--- src/rtl/branch_resolve_queue.sv ---
// Resolves up to NCH branches/cycle: registered redirect for the oldest mispredict (1 cycle) plus an in-order
// training FIFO (enqueue visible next cycle); upd_valid/upd_ready backpressure, overflow entries are dropped and counted.
module branch_resolve_queue #(
    parameter int NCH    = 2,
    parameter int DEPTH  = 8,
    parameter int GHSR_W = 8
) (
    input  logic                    clk,
    input  logic                    reset,
    input  logic                    in_flush,
    input  logic [NCH-1:0]          in_valid,
    input  logic [NCH-1:0]          in_taken,
    input  logic [NCH-1:0]          in_mispred,
    input  logic [NCH-1:0]          in_rvc,
    input  logic [NCH*32-1:0]       in_pc,
    input  logic [NCH*32-1:0]       in_target,
    input  logic [NCH*GHSR_W-1:0]   in_ghsr,
    output logic                    redirect_valid,
    output logic [31:0]             redirect_addr,
    output logic [GHSR_W-1:0]       redirect_ghsr,
    output logic                    upd_valid,
    input  logic                    upd_ready,
    output logic [31:0]             upd_pc,
    output logic [31:0]             upd_target,
    output logic                    upd_taken,
    output logic                    upd_mispred,
    output logic [GHSR_W-1:0]       upd_ghsr,
    output logic [$clog2(DEPTH):0]  count,
    output logic                    full,
    output logic [15:0]             drop_cnt
);
    localparam int PW = $clog2(DEPTH);
    localparam int CW = PW + 1;

    typedef struct packed {
        logic [31:0]       pc;
        logic [31:0]       target;
        logic              taken;
        logic              mispred;
        logic [GHSR_W-1:0] ghsr;
    } upd_t;

    upd_t              mem [DEPTH];
    upd_t              entry [NCH];
    upd_t              head;
    logic [PW-1:0]     wr_ptr, rd_ptr;
    logic [NCH-1:0]    enq_ok;
    logic [PW-1:0]     enq_off [NCH];
    int                enq_n, drop_n;
    logic              found;
    logic [31:0]       redir_addr_d;
    logic [GHSR_W-1:0] redir_ghsr_d;
    logic              deq;
    logic [16:0]       drop_sum;

    // Walk channels oldest-first; once a mispredict is seen, younger channels are wrong-path.
    always_comb begin
        int acc_n;
        int free;
        acc_n        = 0;
        enq_n        = 0;
        drop_n       = 0;
        found        = 1'b0;
        redir_addr_d = '0;
        redir_ghsr_d = '0;
        enq_ok       = '0;
        free         = DEPTH - int'(count);
        for (int i = 0; i < NCH; i++) begin
            entry[i]   = '{pc: in_pc[i*32 +: 32], target: in_target[i*32 +: 32],
                           taken: in_taken[i], mispred: in_mispred[i],
                           ghsr: in_ghsr[i*GHSR_W +: GHSR_W]};
            enq_off[i] = '0;
            if (in_valid[i] && !in_flush && !found) begin
                if (acc_n < free) begin
                    enq_ok[i]  = 1'b1;
                    enq_off[i] = PW'(acc_n);
                    enq_n      = enq_n + 1;
                end else begin
                    drop_n = drop_n + 1;
                end
                acc_n = acc_n + 1;
                if (in_mispred[i]) begin
                    found        = 1'b1;
                    redir_addr_d = in_taken[i] ? in_target[i*32 +: 32]
                                               : in_pc[i*32 +: 32] + (in_rvc[i] ? 32'd2 : 32'd4);
                    redir_ghsr_d = in_ghsr[i*GHSR_W +: GHSR_W];
                end
            end
        end
    end

    assign upd_valid   = (count != '0);
    assign full        = (count == CW'(DEPTH));
    assign deq         = upd_valid & upd_ready;
    assign drop_sum    = {1'b0, drop_cnt} + 17'(drop_n);
    // Head fields read as zero while empty so stale storage never shows on the outputs.
    assign head        = upd_valid ? mem[rd_ptr] : '0;
    assign upd_pc      = head.pc;
    assign upd_target  = head.target;
    assign upd_taken   = head.taken;
    assign upd_mispred = head.mispred;
    assign upd_ghsr    = head.ghsr;

    always_ff @(posedge clk) begin
        if (!reset) begin
            for (int i = 0; i < NCH; i++) begin
                if (enq_ok[i]) mem[wr_ptr + enq_off[i]] <= entry[i];
            end
        end
    end

    always_ff @(posedge clk) begin
        if (reset) begin
            wr_ptr         <= '0;
            rd_ptr         <= '0;
            count          <= '0;
            drop_cnt       <= '0;
            redirect_valid <= 1'b0;
            redirect_addr  <= '0;
            redirect_ghsr  <= '0;
        end else begin
            wr_ptr         <= wr_ptr + PW'(enq_n);
            if (deq) rd_ptr <= rd_ptr + 1'b1;
            count          <= count + CW'(enq_n) - CW'(deq);
            drop_cnt       <= drop_sum[16] ? 16'hFFFF : drop_sum[15:0];
            redirect_valid <= found;
            if (found) begin
                redirect_addr <= redir_addr_d;
                redirect_ghsr <= redir_ghsr_d;
            end
        end
    end
endmodule

--- config.mk ---
export PLATFORM = ihp-sg13g2
export DESIGN_NAME = branch_resolve_queue
export DESIGN_NICKNAME = d
export VERILOG_FILES = /design/src/rtl/branch_resolve_queue.sv
export SDC_FILE = /design/constraint.sdc
export NUM_CORES = 1
export LEC_CHECK = 0
export BUFFER_PORTS_ARGS = -buffer_cell sg13g2_buf_2
export CAP_MARGIN = 20
export CORE_MARGIN = 20
export CORE_UTILIZATION = 65
export CTS_CLUSTER_SIZE = 7
export DETAILED_ROUTE_END_ITERATION = 8
export GPL_ROUTABILITY_DRIVEN = 0
export PLACE_DENSITY = 0.86
export SETUP_SLACK_MARGIN = 0.2
export SLEW_MARGIN = 5
export SYNTH_ARGS = -nofsm -noshare
export SYNTH_HDL_FRONTEND = slang
export SYNTH_SLANG_ARGS = --single-unit
--- constraint.sdc ---
create_clock -name clk -period 2.4 [get_ports clk]
set_input_delay 0.36 -clock clk [delete_from_list [all_inputs] [get_ports clk]]
set_output_delay 0.36 -clock clk [all_outputs]
set_load 0.03 [all_outputs]
==> metrics.csv, run 1 <==
stage,metric,value,unit
timing,skew,13.1,ps
detailed_routing,drtIter0Drc,3696,
cts,clk_pin_slew,20,ps
detailed_routing,wl_metal2,81.9,mm
finish,final_cell_mix,"nand2_1, tiehi, dfrbpq_1",
detailed_routing,wl_per_cell,36.3,µm
setup_path,crit_path_frequent_cell,buf_1,
timing,fmax,0.471,GHz
setup_path,required,2610,ps
min_path,hold_class,in -> reg,
power_and_ir_drop,powerDensity,433,nW/µm²
setup_path,end_kind,flop,
logic_synthesis,synthCells,4128,
finish,syn_to_final_growth,17.4,%
logic_synthesis,synth_area,68700,µm²
finish,final_nets,5468,
global_route,gr-total-overflow,0,
setup_path,cp.arrival,2330,ps
detailed_routing,drt_wl_total,193,mm
detailed_routing,first_pass_iters,5,
finish,stdcell_area,80600,µm²
timing,finalSetupTns,0,ps
placed_design,dp_hpwl,148,mm
global_route,grt_max_degree,17,
global_route,metal2_usage,0.419,
detailed_routing,ant_nets,0,
timing,drv_fanout,1,
timing,fin_crit_sh,0.884,
die,num_io_pins,293,
logic_synthesis,synth-seq-cells,662,
cts,h-tree-depth,4,
die,core-area,104000,µm²
setup_path,crit_fanout,8,
timing,rsz0062_at_grt,yes,
finish,diodes,0,
power_and_ir_drop,power_leakage,2070,nW
status,violations,max-fanout violations,
finish,final_common_cell,nand2_1,
cts,numCtsBuffers,112,
placed_design,place_ws,290,ps
global_route,antenna_found_initial,0,
die,die_y,365,µm
cts,clock-sinks,662,
die,start_util,0.659,
finish,seq_area,32400,µm²
finish,drive_gt1_frac,0.104,
finish,multi_input_area,28600,µm²
setup_path,path_cells,"buf_1, nand3_1, o21ai_1, a21oi_1, and2_1, buf_8, buf_1, a22oi_1, nand2_1",
timing,setup_viol,0,
job,maxCapViolations,0,
detailed_routing,viasPerCell,6.96,
logic_synthesis,synthFlopType,dfrbpq_1,
setup_path,crit_type,reg -> reg,
finish,fill_cells,4072,
timing,drv_slew,0,
timing,hold_ws,233,ps
status,status,"finished, violations left",
timing,fin_ws,278,ps
cts,cts_setup_buffers,0,
logic_synthesis,ys_seq_area_frac,0.472,
logic_synthesis,avgSynthCellArea,16.6,µm²
placed_design,place_area,75400,µm²
setup_path,max_stage_delay,310,ps
die,tapCellCount,0,
setup_path,cp_top_family,simple AND/OR/NAND/NOR gates,
timing,hold_viol_final,0,
global_route,metal3_usage,0.294,
detailed_routing,routed-wl-metal4,21.9,mm
setup_path,crit_path_start_kind,flop,
placed_design,port_buffers,292,
die,rows,85,
logic_synthesis,ys.warnings.count,1,
cts,cts_tree,built,
power_and_ir_drop,peakVddDrop,10.2,mV
detailed_routing,dr_total_vias,37000,
die,die_x,365,µm
detailed_routing,wl_metal3,84.8,mm
setup_path,path_buf_inv,3,
global_route,grt-busiest-layer,Metal2,
global_route,grt_pass1_vias,35100,
timing,relSlewSlack,0.791,
setup_path,r2r_slack,280,ps
timing,worst_pin_slew,525,ps
die,fp.dieArea,133000,µm²
cts,clock_path_buffers,3,
timing,final.min_clock_period,2120,ps
cts,clk_latency,360,ps
global_route,use_metal4,0.0239,
cts,root_buffer,buf_16,
logic_synthesis,synth_cell_type_count,41,
global_route,grt_pass1_wl,279,mm
global_route,grt_use_total,0.183,
detailed_routing,drc,0,
setup_path,cpMaxStageDelayCell,and2_1,
layout make-up:
type                       instances  area share
clock buffer                     114      0.0639
inverter                         326      0.0220
multi-input combinational       2607       0.355
sequential                       662       0.402
tie                              662      0.0596
timing repair buffer             941      0.0976
logic make-up (layout without fill, tap and decap cells):
| kind of cell | count (synthesis) | after routing | synth area share |
|---|---|---|---|
| AOI/OAI and AO/OA | 1149 | 1149 | 0.171 |
| xor gates and xnor gates | 63 | 63 | 0.0133 |
| buffers and inverters | 858 | 1381 | 0.111 |
| DFF | 662 | 662 | 0.472 |
| muxes | 157 | 157 | 0.0845 |
| other | 1 | 662 | 0.000106 |
| and+or+nand+nor | 1238 | 1238 | 0.147 |
tightest hold or removal path, cell delays in order:
cell	delay [ps]
buf_2	70
a22oi_1	50
nand2_1	40
layer usage:
layer / share of wire / up-vias
Metal2: 0.42 / 17000
Metal1: - / 16700
Metal5: 0.022 / -
Metal4: 0.11 / 257
Metal3: 0.44 / 3010
final timing paths:
check,from,end,cells past startpoint
hold / removal,in_ghsr[13],mem[1][5],3
setup reg to reg,count[1],mem[7][34],9
setup / recovery,count[1],mem[7][34],9
hold reg to reg,mem[1][3],mem[1][3],2
synthesized netlist by cell type (7+ instances only):
master	instances	share of area
inv_1	326	0.026
and4_1	7	0.0015
or2_1	10	0.0013
nor2_1	64	0.0068
buf_2	127	0.017
nand4_1	25	0.0040
dfrbpq_1	662	0.47
buf_16	14	0.0093
mux2_1	9	0.0024
buf_1	275	0.029
nor3_1	23	0.0030
buf_8	45	0.015
buf_4	71	0.015
xor2_1	27	0.0057
nand2b_1	92	0.012
a22oi_1	614	0.097
xnor2_1	36	0.0076
and3_1	7	0.0013
or4_1	7	0.0015
nand3_1	48	0.0063
nor4_1	14	0.0022
a221oi_1	18	0.0038
nand2_1	742	0.078
a21o_1	18	0.0033
mux4_1	148	0.082
nor2b_1	78	0.010
a21oi_1	132	0.017
a21oi_2	12	0.0025
o21ai_1	353	0.047
and2_1	98	0.013
registers in the layout, summed over array words and instances, names as in the netlist, named ones only:
name / flops
mem: 592
redirect_addr: 32
drop_cnt: 16
redirect_ghsr: 8
count: 4
rd_ptr: 3
wr_ptr: 3
redirect_valid: 1
per-stage QoR:
stage	power, mW	utilization	std cells
final	34.9	0.773	5312
after global routing	35.8	0.773	5312
after CTS	34.7	0.773	5312
after detailed placement	24.3	0.724	5198
after global placement	24.1	0.723	5197
after floorplan	22.2	-	4789
power breakdown:
group          internal [mW]  switching, mW  total, mW
sequential              17.7          0.909       18.6
combinational           2.43           3.47       5.89
clock                   6.86           3.54       10.4
total                   27.0           7.92       34.9
timing repair:
item	4_1_cts	5_1_grt
gates resized for setup	6	5
setup endpoints to repair	27	24
gates cloned	0	0
hold buffers	0	0
(Power assumes the default switching activity.)
==> inputs of run 2 (changes only) <==
CORE_MARGIN = not set   (was 20)
CORE_UTILIZATION = 50   (was 65)
PLACE_DENSITY = 0.68   (was 0.86)
SLEW_MARGIN = 20   (was 5)
==> metrics.csv, run 2 (synthesized netlist as in run 1, its figures left out) <==
stage,metric,value,unit
setup_path,crit_path_start_kind,flop,
power_and_ir_drop,pwr-share-clk,0.300,
power_and_ir_drop,swShare,0.226,
detailed_routing,wl_metal2,87.2,mm
timing,drv_fanout,1,
finish,final_common_cell,nand2_1,
timing,fin_ws,334,ps
finish,largest_reg_flops,592,
timing,final.min_clock_period,2070,ps
detailed_routing,first_pass_iters,5,
cts,clk_pin_slew,20,ps
timing,fmax,0.484,GHz
timing,finalSetupTns,0,ps
cts,cts_tree,built,
setup_path,cp.arrival,2280,ps
setup_path,crit_type,reg -> reg,
power_and_ir_drop,power_leakage,3860,nW
cts,clock-sinks,662,
placed_design,place_ws,151,ps
finish,final_cell_mix,"nand2_1, tiehi, dfrbpq_1",
setup_path,end_kind,flop,
cts,root_buffer,buf_16,
die,num_io_pins,293,
detailed_routing,routed-wl-metal4,13.2,mm
cts,cts_hold_buf,0,
global_route,grt_use_total,0.151,
timing,rsz0062_at_grt,no,
die,die_x,406,µm
job,maxCapViolations,0,
timing,hold_viol_final,0,
global_route,gr-total-overflow,0,
detailed_routing,ant_nets,0,
setup_path,r2r_slack,330,ps
detailed_routing,wl_metal3,94.6,mm
detailed_routing,top_layer,Metal5,
power_and_ir_drop,power.internal,27.0,mW
cts,h-tree-depth,4,
finish,diodes,0,
placed_design,port_buffers,292,
die,rows,97,
detailed_routing,drc,0,
placed_design,dp_hpwl,156,mm
detailed_routing,wl_per_cell,36.8,µm
detailed_routing,drtIter0Drc,2947,
global_route,antenna_found_initial,1,
global_route,grt_max_degree,17,
timing,fin_crit_sh,0.861,
cts,clock_path_buffers,3,
status,status,"finished, violations left",
power_and_ir_drop,peakVddDrop,13.1,mV
timing,skew,6.78,ps
finish,final_nets,5499,
detailed_routing,viasPerCell,6.49,
power_and_ir_drop,powerDensity,430,nW/µm²
finish,syn_to_final_growth,18.1,%
cts,clk_latency,350,ps
min_path,hold_class,in -> reg,
die,tapCellCount,0,
power_and_ir_drop,power_switching,7.86,mW
die,start_util,0.506,
cts,numCtsBuffers,112,
timing,worst_pin_slew,466,ps
setup_path,path_cells,"buf_1, nand3_1, o21ai_1, a21o_1, a21oi_2, buf_2, a21o_2, buf_2, buf_1, o21ai_1",
power_and_ir_drop,power_frac_comb,0.168,
die,fp.dieArea,164000,µm²
detailed_routing,drt_wl_total,197,mm
setup_path,required,2610,ps
timing,relSlewSlack,0.814,
setup_path,crit_fanout,8,
setup_path,cpMaxStageDelayCell,nand3_1,
finish,drive_gt1_frac,0.107,
global_route,grt_pass1_wl,280,mm
power_and_ir_drop,power_frac_seq,0.532,
timing,setup_viol,0,
finish,stdcell_area,81100,µm²
placed_design,place_area,75700,µm²
die,core-area,136000,µm²
setup_path,max_stage_delay,250,ps
status,violations,max-fanout violations,
die,die_y,406,µm
detailed_routing,dr_total_vias,34700,
timing,drv_slew,0,
global_route,grt_pass1_vias,34100,
run 2: cell count changes in the layout (fill, tap and decap cells not counted), moves of 2 or more:
cell | previous run | this run
buf_1 | 534 | 548
buf_8 | 14 | 26
buf_2 | 374 | 380
buf_4 | 20 | 18
run 2: power by group through the flow:
stage / clock network, mW / registers (mW) / logic (mW)
final: 10.5 / 18.6 / 5.85
after global routing: 10.8 / 18.7 / 6.37
after CTS: 10.4 / 18.5 / 5.78
after detailed placement: 0 / 18.6 / 5.73
after global placement: 0 / 18.6 / 5.66
after floorplan: 0 / 18.3 / 3.89
run 2: layout make-up:
type | count | area, µm²
Clock buffer | 114 | 5150
Fill cell | 7237 | 54600
Sequential cell | 662 | 32400
Timing Repair Buffer | 972 | 8320
Inverter | 326 | 1770
Multi-Input combinational cell | 2607 | 28600
Tie cell | 662 | 4800
run 2: worst paths after layout:
| check | startpoint | to | depth (start not counted) |
|---|---|---|---|
| max | count[1] | mem[6][1] | 10 |
| min | in_ghsr[11] | mem[5][3] | 3 |
| max reg2reg | count[1] | mem[6][1] | 10 |
| min reg2reg | mem[1][4] | mem[1][4] | 2 |
run 2: layer usage:
| metal | GRT usage | vias up |
|---|---|---|
| Metal5 | 0.00252 | - |
| Metal4 | 0.00716 | 93 |
| Metal3 | 0.263 | 1694 |
| Metal2 | 0.337 | 16200 |
| Metal1 | - | 16700 |
run 2: worst max-delay path: cells and delay by family, from the launching register on:
family | cells | cell delay [ps]
AOI/OAI and AO/OA | 5 | 810
DFF | 1 | 200
and+or+nand+nor | 1 | 250
buffers and inverters | 4 | 660
run 2: through the flow:
| step | hold WS [ps] | util | power [mW] | cells |
|---|---|---|---|---|
| final | 213 | 0.597 | 34.9 | 5343 |
| after floorplan | 260 | - | 22.2 | 4789 |
| after detailed placement | 273 | 0.558 | 24.4 | 5219 |
| after global routing | 122 | 0.597 | 35.9 | 5343 |
| after CTS | 127 | 0.596 | 34.8 | 5333 |
| after global placement | 268 | 0.558 | 24.3 | 5218 |
run 2: timing repair:
action / 4_1_cts / 5_1_grt
pin swaps: 0 / 2
resized for setup: 11 / 9
setup buffers: 0 / 10
setup endpoints to repair: 72 / 144
